File: src/rtl/vga_ctrl.sv
// vga_ctrl: VGA timing generator (640x480@60 by default) with a PIX_LAT-aligned RGB565 output stage.
// Define VGA_CTRL_PATTERN_EN to build the 8-bar test pattern selected by pattern_on.
module vga_ctrl #(
    parameter int unsigned H_ACTIVE = 640,
    parameter int unsigned H_FP     = 16,
    parameter int unsigned H_SYNC   = 96,
    parameter int unsigned H_BP     = 48,
    parameter int unsigned V_ACTIVE = 480,
    parameter int unsigned V_FP     = 10,
    parameter int unsigned V_SYNC   = 2,
    parameter int unsigned V_BP     = 33,
    parameter int unsigned PIX_LAT  = 1
) (
    input  logic        vga_clk,
    input  logic        sys_rst_n,
    input  logic [15:0] pix_data,
    input  logic        pattern_on,
    output logic [9:0]  pix_x,
    output logic [9:0]  pix_y,
    output logic        hsync,
    output logic        vsync,
    output logic [15:0] rgb,
    output logic        de,
    output logic        frame_tick
);

    localparam int unsigned H_TOTAL = H_ACTIVE + H_FP + H_SYNC + H_BP;
    localparam int unsigned V_TOTAL = V_ACTIVE + V_FP + V_SYNC + V_BP;

    logic [9:0] r_h_cnt;
    logic [9:0] r_v_cnt;
    logic       w_h_last;
    logic       w_v_last;
    logic       w_active;
    logic       w_hsync;
    logic       w_vsync;

    assign w_h_last = (r_h_cnt == 10'(H_TOTAL - 1));
    assign w_v_last = (r_v_cnt == 10'(V_TOTAL - 1));
    assign w_active = (r_h_cnt < 10'(H_ACTIVE)) && (r_v_cnt < 10'(V_ACTIVE));
    assign w_hsync  = !((r_h_cnt >= 10'(H_ACTIVE + H_FP)) &&
                        (r_h_cnt <  10'(H_ACTIVE + H_FP + H_SYNC)));
    assign w_vsync  = !((r_v_cnt >= 10'(V_ACTIVE + V_FP)) &&
                        (r_v_cnt <  10'(V_ACTIVE + V_FP + V_SYNC)));

    assign pix_x      = w_active ? r_h_cnt : '1;
    assign pix_y      = w_active ? r_v_cnt : '1;
    assign frame_tick = w_h_last && w_v_last;

    always_ff @(posedge vga_clk or negedge sys_rst_n) begin
        if (!sys_rst_n) begin
            r_h_cnt <= '0;
            r_v_cnt <= '0;
        end else if (w_h_last) begin
            r_h_cnt <= '0;
            r_v_cnt <= w_v_last ? '0 : r_v_cnt + 10'd1;
        end else begin
            r_h_cnt <= r_h_cnt + 10'd1;
        end
    end

    // Element 0 of each *_pipe is the live value; element PIX_LAT lines up with pix_data.
    logic [PIX_LAT-1:0] r_act_d;
    logic [PIX_LAT-1:0] r_hs_d;
    logic [PIX_LAT-1:0] r_vs_d;
    logic [PIX_LAT:0]   w_act_pipe;
    logic [PIX_LAT:0]   w_hs_pipe;
    logic [PIX_LAT:0]   w_vs_pipe;

    assign w_act_pipe = {r_act_d, w_active};
    assign w_hs_pipe  = {r_hs_d, w_hsync};
    assign w_vs_pipe  = {r_vs_d, w_vsync};

    always_ff @(posedge vga_clk or negedge sys_rst_n) begin
        if (!sys_rst_n) begin
            r_act_d <= '0;
            r_hs_d  <= '1;
            r_vs_d  <= '1;
        end else begin
            r_act_d <= w_act_pipe[PIX_LAT-1:0];
            r_hs_d  <= w_hs_pipe[PIX_LAT-1:0];
            r_vs_d  <= w_vs_pipe[PIX_LAT-1:0];
        end
    end

    logic [15:0] w_pix;

`ifdef VGA_CTRL_PATTERN_EN
    localparam int unsigned BAR_W = H_ACTIVE / 8;

    logic [PIX_LAT-1:0][9:0] r_hc_d;
    logic [PIX_LAT:0][9:0]   w_hc_pipe;
    logic [2:0]              w_bar_idx;
    logic [15:0]             w_bar_rgb;

    assign w_hc_pipe = {r_hc_d, r_h_cnt};
    assign w_bar_idx = 3'(w_hc_pipe[PIX_LAT] / 10'(BAR_W));

    always_ff @(posedge vga_clk or negedge sys_rst_n) begin
        if (!sys_rst_n) begin
            r_hc_d <= '0;
        end else begin
            r_hc_d <= w_hc_pipe[PIX_LAT-1:0];
        end
    end

    always_comb begin
        w_bar_rgb = '0;
        case (w_bar_idx)
            3'd0: w_bar_rgb = 16'hFFFF;
            3'd1: w_bar_rgb = 16'hFFE0;
            3'd2: w_bar_rgb = 16'h07FF;
            3'd3: w_bar_rgb = 16'h07E0;
            3'd4: w_bar_rgb = 16'hF81F;
            3'd5: w_bar_rgb = 16'hF800;
            3'd6: w_bar_rgb = 16'h001F;
            default: w_bar_rgb = 16'h0000;
        endcase
    end

    assign w_pix = pattern_on ? w_bar_rgb : pix_data;
`else
    logic w_unused_pattern;
    assign w_unused_pattern = pattern_on;
    assign w_pix            = pix_data;
`endif

    always_ff @(posedge vga_clk or negedge sys_rst_n) begin
        if (!sys_rst_n) begin
            rgb   <= '0;
            de    <= 1'b0;
            hsync <= 1'b1;
            vsync <= 1'b1;
        end else begin
            rgb   <= w_act_pipe[PIX_LAT] ? w_pix : '0;
            de    <= w_act_pipe[PIX_LAT];
            hsync <= w_hs_pipe[PIX_LAT];
            vsync <= w_vs_pipe[PIX_LAT];
        end
    end

endmodule
File: config.mk
export PLATFORM = asap7
export DESIGN_NAME = vga_ctrl
export DESIGN_NICKNAME = d
export VERILOG_FILES = /design/src/rtl/vga_ctrl.sv
export SDC_FILE = /design/constraint.sdc
export NUM_CORES = 1
export LEC_CHECK = 0
export ABC_CLOCK_PERIOD_IN_PS = 810
export BUFFER_PORTS_ARGS = -buffer_cell BUFx2_ASAP7_75t_R
export CAP_MARGIN = 20
export CORE_MARGIN = 1
export CORE_UTILIZATION = 50
export CORNER = TC
export DETAILED_ROUTE_END_ITERATION = 8
export MAX_ROUTING_LAYER = M5
export PLACE_DENSITY = 0.74
export SKIP_LAST_GASP = 1
export SLEW_MARGIN = 10
export SYNTH_ARGS = -nofsm -noshare
export SYNTH_HDL_FRONTEND = slang
export SYNTH_SLANG_ARGS = --single-unit
File: constraint.sdc
# times in ps, capacitances in fF
create_clock -name vga_clk -period 810 [get_ports vga_clk]
set_clock_uncertainty 10 [all_clocks]
set_input_delay 40.5 -clock vga_clk [delete_from_list [all_inputs] [get_ports vga_clk]]
set_output_delay 40.5 -clock vga_clk [all_outputs]
set_load 1 [all_outputs]
==> results_dict.tcl, run 1 <==
set metrics [dict create \
    chipWidth_um 9.60 \
    ios 59 \
    rsz0062_at_grt "false" \
    critPathRequiredTime_ps 760 \
    postSynth.asyncResetShare 1.00 \
    critPathLaunchType "register" \
    peakVddDrop_mv 0.662 \
    cap_violations 0 \
    drcViolationCount 0 \
    final_layout_size_suffix_gt1_frac 0.413 \
    tns_ps 0 \
    die_h_um 9.60 \
    fp.coreArea_um2 55.1 \
    cts_tree "built" \
    min_period_over_period 0.514 \
    max_freq_mhz 2400 \
    reg2reg_depth 4 \
    cts_resized 0 \
    rr_endpoint "r_v_cnt[3]" \
    place_congestion 0.519 \
    multi_input_area_um2 10.5 \
    maxSlewHeadroom 0.336 \
    yosysMostFrequentCell "DFFASRHQNx1" \
    cts_inserted_buffers 5 \
    track_usage 0.0872 \
    grt_pass1_vias 1783 \
    grt_pass1_wl_um 792 \
    preCtsSetupSlack_ps 456 \
    syn_avg_cell_area_um2 0.154 \
    powerDensity_nw_per_um2 2210 \
    synth_top_area_frac 0.551 \
    ys_seq_elements 42 \
    r2r_slack_ps 480 \
    synth_cell_types 29 \
    synth_top_area_cell "DFFASRHQNx1" \
    maxSlewViolCount 0 \
    grt_overflow 0 \
    wl_per_cell_um 1.34 \
    grt_max_degree 43 \
    synth_cells 188 \
    cts_sinks 42 \
    crit_type "reg -> out" \
    gr-usage-m2 0.140 \
    grt_busiest_layer "M2" \
    ys.flop_type "DFFASRHQNx1" \
    io_buffer_count 57 \
    critPathMaxFanout 11 \
    arrival_ps 366 \
    ys_top_cells_by_count "42 x DFFASRHQNx1, 35 x INVx1, 20 x AND2x2, 20 x NAND2x1, 10 x OR3x1" \
    fin_crit_ps 417 \
    h-tree-depth 2 \
    clockRootBuffer "BUFx2" \
    ant_nets 0 \
    dpl.hpwl_um 343 \
    rr_startpoint "r_h_cnt[0]" \
    yosysWarnings 1 \
    synth_area_um2 28.9 \
    synthTopCellsByArea "DFFASRHQNx1 55%, AND2x2 6.1%, NAND2x1 6.1%" \
    drt_iter0_markers 49 \
    tightestPinTransition_ps 213 \
    clk_latency_ps 53 \
    wirelength_um 475 \
    end_kind "primary output" \
    nFillCells 302 \
    dr.pass1.iters 2 \
    status "finished, final reports clean" \
    num_rows 27 \
    seq_area_frac_synth 0.551 \
    clk_pin_slew_worst_paths_ps 35 \
    grt_use_m4 0.0278 \
    routed_via_density 5.44 \
    start_util 0.525 \
    grtUsagem3 0.133 \
    dieArea_um2 92.2 \
    dr_total_vias 1926 \
    antennaDiodeCount 0 \
    area_growth_pct 28.8 \
    setup_slack_ps 393 \
    postCtsSetupBuffers 0 \
    final-setup-viol-count 0 \
    seqCellArea_um2 15.9 \
    hold_viol 0 \
    worst_hold_path_type "in -> async" \
    cts.path.max_buffers 2 \
    nNetsFinal 319 \
    p_leak_uw 0.0278 \
]
==> metal layers <==
layer  part of all wire  routed length [um]
M7                    0                   0
M3                 0.47                 221
M2                 0.36                 172
M4                 0.11                  54
M6                    0                   0
M5                0.053                  25
==> worst max-delay path by stage <==
stage,startpoint,end,slack [ps],depth (start not counted)
after floorplan,r_h_cnt[0],frame_tick,506,5
after global placement,r_h_cnt[0],frame_tick,456,5
after detailed placement,r_h_cnt[0],frame_tick,456,5
after CTS,r_h_cnt[0],frame_tick,390,5
after global routing,r_h_cnt[0],frame_tick,377,5
final,r_h_cnt[0],frame_tick,393,5
==> cell type report <==
cell class / count / share of cell area
Clock buffer: 6 / 0.0145
Clock inverter: 1 / 0.00196
Inverter: 35 / 0.0411
Multi-Input combinational cell: 101 / 0.281
Sequential cell: 42 / 0.427
Tap cell: 54 / 0.0423
Tie cell: 42 / 0.0493
Timing Repair Buffer: 73 / 0.143
==> worst max-delay path, stage by stage, from the launching register on <==
cell and delay, ps:
DFFASRHQNx1 89, OR5x1 90, OR3x2 59, OR3x2 43, INVx1 11, BUFx2 19
==> placed cells by master (no fill, tap or decap), drive strengths merged <==
cell,instances
OR3,12
OAI21,6
OR4,8
OR2,3
NAND3,1
OA211,1
OR5,3
NOR3,1
INV,36
AO21,4
DFFASRHQN,42
AND3,5
XOR2,6
XNOR2,5
OA21,1
NOR2,3
AND2,21
TIEHI,42
BUF,79
AOI22,1
NAND2,20
==> sequential cells by signal, indices dropped and copies added (netlist names) <==
signal   cells
r_act_d      1
vsync        1
r_h_cnt     10
r_vs_d       1
hsync        1
r_hs_d       1
rgb         16
r_v_cnt     10
de           1
==> cell families (layout without fill, tap and decap cells) <==
group,count (synthesis),in the layout,share of synthesized area
AOI/OAI and AO/OA,13,13,0.0489
xor gates and xnor gates,11,11,0.0610
other,1,42,0.00151
DFF,42,42,0.551
buffers and inverters,44,115,0.0862
and+or+nand+nor,77,77,0.252
==> repair_timing <==
| item | CTS | global route |
|---|---|---|
| endpoints found under the hold margin | 16 | 0 |
| endpoints found under the setup margin | 0 | 0 |
| hold buffers | 16 | 0 |
==> power by group <==
group          internal [uW]  switching (uW)  total [uW]  leakage, uW
sequential              43.8           0.334        44.2      0.00716
combinational           4.26            4.38        8.66       0.0200
clock                   11.0            18.7        29.7     0.000657
total                   59.1            23.4        82.5       0.0278
==> metrics by stage <==
stage	utilization	hold WS [ps]	std cells	area [um^2]	power, uW
after floorplan	-	3.83	229	30.7	49.0
after global placement	0.644	36.7	331	35.5	52.9
after detailed placement	0.644	37.3	331	35.5	53.0
after CTS	0.676	4.65	354	37.3	83.1
after global routing	0.676	2.54	354	37.3	85.2
final	0.676	5.24	354	37.3	82.5
(Power assumes the default switching activity.)
==> run 2, diff against run 1 <==
--- a/config.mk
+++ b/config.mk
@@ -5,11 +5,12 @@
 export SDC_FILE = /design/constraint.sdc
 export NUM_CORES = 1
 export LEC_CHECK = 0
-export ABC_CLOCK_PERIOD_IN_PS = 810
+export ABC_AREA = 1
+export ABC_CLOCK_PERIOD_IN_PS = 345
 export BUFFER_PORTS_ARGS = -buffer_cell BUFx2_ASAP7_75t_R
 export CAP_MARGIN = 20
 export CORE_MARGIN = 1
-export CORE_UTILIZATION = 50
+export CORE_UTILIZATION = 49
 export CORNER = TC
 export DETAILED_ROUTE_END_ITERATION = 8
 export MAX_ROUTING_LAYER = M5
==> constraint.sdc (replaced) <==
# times in ps, capacitances in fF
create_clock -name vga_clk -period 345 [get_ports vga_clk]
set_clock_uncertainty 10 [all_clocks]
set_input_delay 17.25 -clock vga_clk [delete_from_list [all_inputs] [get_ports vga_clk]]
set_output_delay 17.25 -clock vga_clk [all_outputs]
set_load 1 [all_outputs]
==> results_dict.tcl, run 2 <==
set metrics [dict create \
    ys_top_cells_by_count "42 x DFFASRHQNx1, 40 x INVx1, 40 x NAND2x1" \
    final_cell_mix "114 x BUFx2, 42 x DFFASRHQNx1, 42 x TIEHIx1, 40 x INVx1, 40 x NAND2x1" \
    syn_avg_cell_area_um2 0.145 \
    tightestPinTransition_ps 106 \
    cts_inserted_buffers 5 \
    dr.pass1.iters 2 \
    fin_crit_ps 330 \
    largest_reg_flops 16 \
    status "finished, final reports clean" \
    largest_register "rgb" \
    place_congestion 0.518 \
    stdcell_area_um2 45.1 \
    synth_cells 228 \
    synth_top_area_frac 0.482 \
    grt_overflow 0 \
    dr_total_vias 2325 \
    drt_iter0_markers 39 \
    crit_chain "INVx1 > NAND2x1 > AND3x1 > AND2x4 > NAND2x1 > BUFx2" \
    cts_sinks 42 \
    cp_common_cell "NAND2x1" \
    die_h_um 10.2 \
    placed_cell_area_um2 40.2 \
    maxSlewHeadroom 0.668 \
    cts.path.max_buffers 2 \
    dpl.hpwl_um 417 \
    hold_viol 0 \
    critPathRequiredTime_ps 318 \
    rsz0062_at_grt "false" \
    final-setup-viol-count 0 \
    max_stage_delay_ps 80 \
    powerDensity_nw_per_um2 4550 \
    clockRootBuffer "BUFx2" \
    synth_top_area_cell "DFFASRHQNx1" \
    clk_latency_ps 57 \
    worst_hold_path_type "in -> reg" \
    ant_nets 0 \
    mostFrequentLayoutCell "BUFx2" \
    end_kind "primary output" \
    grt_pass1_wl_um 996 \
    peakVddDrop_mv 1.76 \
    ios 59 \
    tns_ps 0 \
    h-tree-depth 2 \
    wl_per_cell_um 1.38 \
    grt_pass1_vias 2324 \
    dieArea_um2 104 \
    cap_violations 0 \
    yosysMostFrequentCell "DFFASRHQNx1" \
    final_layout_size_suffix_gt1_frac 0.435 \
    hold-worst-slack_ps 11.7 \
    chipWidth_um 10.2 \
    start_util 0.500 \
    nFillCells 354 \
    grt_max_degree 23 \
    ys_seq_elements 42 \
    num_rows 30 \
    yosysWarnings 1 \
    min_period_over_period 0.955 \
    synth_area_um2 33.0 \
    wirelength_um 613 \
    io_buffer_count 57 \
    max_freq_mhz 3030 \
    clk_pin_slew_worst_paths_ps 44 \
    slowest_stage "DFFASRHQNx1" \
    fp.coreArea_um2 66.0 \
    top_regs "rgb x16, r_h_cnt x10, r_v_cnt x10" \
    synthTopCellsByArea "DFFASRHQNx1 48%, NAND2x1 11%, AND2x2 5.3%" \
    ys.flop_type "DFFASRHQNx1" \
    nNetsFinal 402 \
    arrival_ps 302 \
    cts_tree "built" \
    p_leak_uw 0.0353 \
    critPathMaxFanout 20 \
    cp_top_family "simple AND/OR/NAND/NOR gates" \
    routed_via_density 5.24 \
    area_growth_pct 36.6 \
    seq_area_frac_synth 0.482 \
    p_total_uw 205 \
    antennaDiodeCount 0 \
    path_buf_inv 2 \
    crit_type "reg -> out" \
    postSynth.asyncResetShare 1.00 \
    synth_cell_types 27 \
    critPathLaunchType "register" \
    track_usage 0.0984 \
    drcViolationCount 0 \
    maxSlewViolCount 0 \
]
==> run 2: kinds of logic after synthesis <==
group | share of synthesized area
xor+xnor | 0.0486
buf+inv | 0.0852
other cells | 0.00132
flops | 0.482
simple gates | 0.320
compound gates | 0.0631
==> run 2: path summary, 6_finish.rpt <==
kind | cells after the start | slack, ps | start | to
min in group asynchronous | 5 | 14 | sys_rst_n | r_h_cnt[5]
hold / removal | 5 | 12 | pix_data[12] | rgb[12]
hold reg to reg | 1 | 30 | r_hs_d | hsync
setup reg to reg | 9 | 25 | r_h_cnt[2] | r_v_cnt[7]
setup / recovery | 6 | 15 | r_h_cnt[9] | pix_x[2]
max in group asynchronous | 5 | 239 | sys_rst_n | r_vs_d
==> run 2: repair_timing <==
action                                 in CTS  in global routing
setup endpoints to repair                  20                  0
setup buffers                               2                  0
endpoints found under the hold margin      38                  0
resized for setup                           1                  0
hold buffers                               52                  0
==> run 2: metal layers <==
layer  share of wire  vias up  global-route usage  routed length, um
M3              0.49      113               0.160                298
M6                 0        0                   -                  0
M2              0.36     1234               0.158                221
M5             0.046        0              0.0254                 28
M1                 -      952                   -                  -
M7                 0        -                   -                  0
M4              0.11       26              0.0256                 65
==> run 2: layout make-up <==
class | instances | area [um^2] | area share
Inverter | 41 | 1.87 | 0.0414
Tie cell | 42 | 1.84 | 0.0407
Multi-Input combinational cell | 135 | 14.3 | 0.317
Clock inverter | 3 | 0.496 | 0.0110
Timing Repair Buffer | 116 | 8.56 | 0.190
Sequential cell | 42 | 15.9 | 0.353
Clock buffer | 5 | 0.365 | 0.00808
Tap cell | 60 | 1.75 | 0.0388
==> run 2: worst reg2reg max path: stages (launching register included) <==
cell and delay (ps):
DFFASRHQNx1 70, INVx1 24, NAND2x2 24, NOR2x2 22
NAND2x2 26, NOR2x2 31, INVx6 14, BUFx3 45
NAND2x1 22, NAND2x1 16
==> run 2: where the power goes <==
group | switching, uW | total, uW | internal (uW)
clock | 53.8 | 73.9 | 20.0
combinational | 12.4 | 27.8 | 15.4
sequential | 0.813 | 103 | 103
total | 67.0 | 205 | 138
==> run 2: metrics by stage <==
stage               utilization  cells  worst slack (ps)
floorplan                     -    269              65.6
global placement          0.609    382              47.9
detailed placement        0.609    382              45.1
CTS                       0.683    444              13.9
global route              0.683    444              1.69
finish                    0.683    444              15.5
==> run 3, diff against run 2 <==
--- a/config.mk
+++ b/config.mk
@@ -5,12 +5,11 @@
 export SDC_FILE = /design/constraint.sdc
 export NUM_CORES = 1
 export LEC_CHECK = 0
-export ABC_AREA = 1
 export ABC_CLOCK_PERIOD_IN_PS = 345
 export BUFFER_PORTS_ARGS = -buffer_cell BUFx2_ASAP7_75t_R
 export CAP_MARGIN = 20
 export CORE_MARGIN = 1
-export CORE_UTILIZATION = 49
+export CORE_UTILIZATION = 48
 export CORNER = TC
 export DETAILED_ROUTE_END_ITERATION = 8
 export MAX_ROUTING_LAYER = M5
==> results_dict.tcl, run 3 (synthesis results as in run 1) <==
set metrics [dict create \
    hold_viol 0 \
    slowest_stage "DFFASRHQNx1" \
    dpl.hpwl_um 369 \
    critPathMaxFanout 4 \
    drt_iter0_markers 22 \
    chipWidth_um 9.76 \
    rsz0062_at_grt "false" \
    tns_ps 0 \
    seqCellArea_um2 15.9 \
    start_util 0.495 \
    largest_register "rgb" \
    dieArea_um2 95.3 \
    max_freq_mhz 3040 \
    multi_input_area_um2 10.5 \
    io_buffer_count 57 \
    nFillCells 293 \
    worst_hold_path_type "in -> async" \
    grt_pass1_wl_um 971 \
    cts_inserted_buffers 5 \
    critPathRequiredTime_ps 318 \
    final_cell_mix "112 x BUFx2, 42 x DFFASRHQNx1, 42 x TIEHIx1, 35 x INVx1" \
    wirelength_um 569 \
    cts_sinks 42 \
    grt_pass1_vias 2118 \
    cp_top_family "simple AND/OR/NAND/NOR gates" \
    powerDensity_nw_per_um2 5130 \
    clockRootBuffer "BUFx2" \
    die_h_um 9.76 \
    dr_total_vias 2147 \
    h-tree-depth 2 \
    fp.coreArea_um2 58.4 \
    num_rows 28 \
    ant_nets 0 \
    tightestPinTransition_ps 191 \
    cap_violations 0 \
    cts_tree "built" \
    stdcell_area_um2 41.8 \
    mostFrequentLayoutCell "BUFx2" \
    final-setup-viol-count 0 \
    crit_chain "OR5x1 > OR3x2 > OR3x2 > INVx1 > BUFx2" \
    routed_via_density 5.24 \
    track_usage 0.102 \
    final_layout_size_suffix_gt1_frac 0.503 \
    fin_crit_ps 329 \
    max_stage_delay_ps 78 \
    maxSlewHeadroom 0.402 \
    clk_pin_slew_worst_paths_ps 37 \
    dr.pass1.iters 3 \
    top_regs "rgb x16, r_h_cnt x10, r_v_cnt x10" \
    antennaDiodeCount 0 \
    status "finished, final reports clean" \
    place_congestion 0.490 \
    min_period_over_period 0.954 \
    cp_common_cell "OR3x2" \
    wl_per_cell_um 1.39 \
    area_growth_pct 44.4 \
    nNetsFinal 373 \
    grt_overflow 0 \
    placed_cell_area_um2 36.3 \
    drcViolationCount 0 \
    critPathLaunchType "register" \
    largest_reg_flops 16 \
    peakVddDrop_mv 1.63 \
    p_leak_uw 0.0348 \
    clk_latency_ps 54 \
    path_buf_inv 2 \
    maxSlewViolCount 0 \
    ios 59 \
    grt_max_degree 43 \
    cts.path.max_buffers 2 \
    arrival_ps 302 \
    crit_type "reg -> out" \
    end_kind "primary output" \
]
[run 3: where the power goes]
part,switching [uW],total [uW],internal [uW]
clock network,44.2,83.3,39.0
logic,12.4,27.3,14.9
registers,0.889,104,103
total,57.5,214,157
[run 3: timing repair]
action                                  CTS  global route
hold buffers                             49             1
endpoints found under the hold margin    54             3
pin swaps                                 0             2
resized for setup                         0             1
setup buffers                             3             8
endpoints found under the setup margin    1             1
[run 3: final cells by class]
type                       instances  area share
tie                               42      0.0440
sequential                        42       0.381
timing repair buffer             127       0.230
tap                               56      0.0391
clock buffer                       7      0.0185
multi-input combinational        101       0.250
inverter                          35      0.0367
[run 3: metal layers]
layer	wire length, um	global-route usage	part of all wire	vias to the layer above
M5	25	0.0330	0.044	0
M6	0	-	0	0
M1	-	-	-	866
M4	31	0.0198	0.054	29
M3	291	0.160	0.51	112
M2	222	0.171	0.39	1140
M7	0	-	0	-
[run 3: worst paths after layout]
kind	from	endpoint	slack (ps)	depth (start not counted)
worst min-delay path	sys_rst_n	r_v_cnt[7]	11	3
worst max register to register	r_h_cnt[2]	r_v_cnt[8]	39	5
worst min register to register	r_hs_d	hsync	30	1
min in group vga_clk	pix_data[9]	rgb[9]	17	5
max in group asynchronous	sys_rst_n	hsync	224	3
worst max-delay path	r_h_cnt[3]	frame_tick	16	5
[run 3: worst min-delay path, stage by stage]
cell and delay (ps):
BUFx2 13, BUFx2 15, BUFx2 75
[run 3: per-stage QoR]
step           instances  hold slack, ps  setup WS, ps   util  power [uW]
2_1_floorplan        229           -19.4          58.2      -         115
3_3_place_gp         342            30.8          52.3  0.622         124
3_5_place_dp         342            31.0          50.4  0.622         125
4_1_cts              401           0.559          5.41  0.701         215
5_1_grt              410            12.6          1.74  0.715         221
6_report             410            10.9          15.9  0.715         214
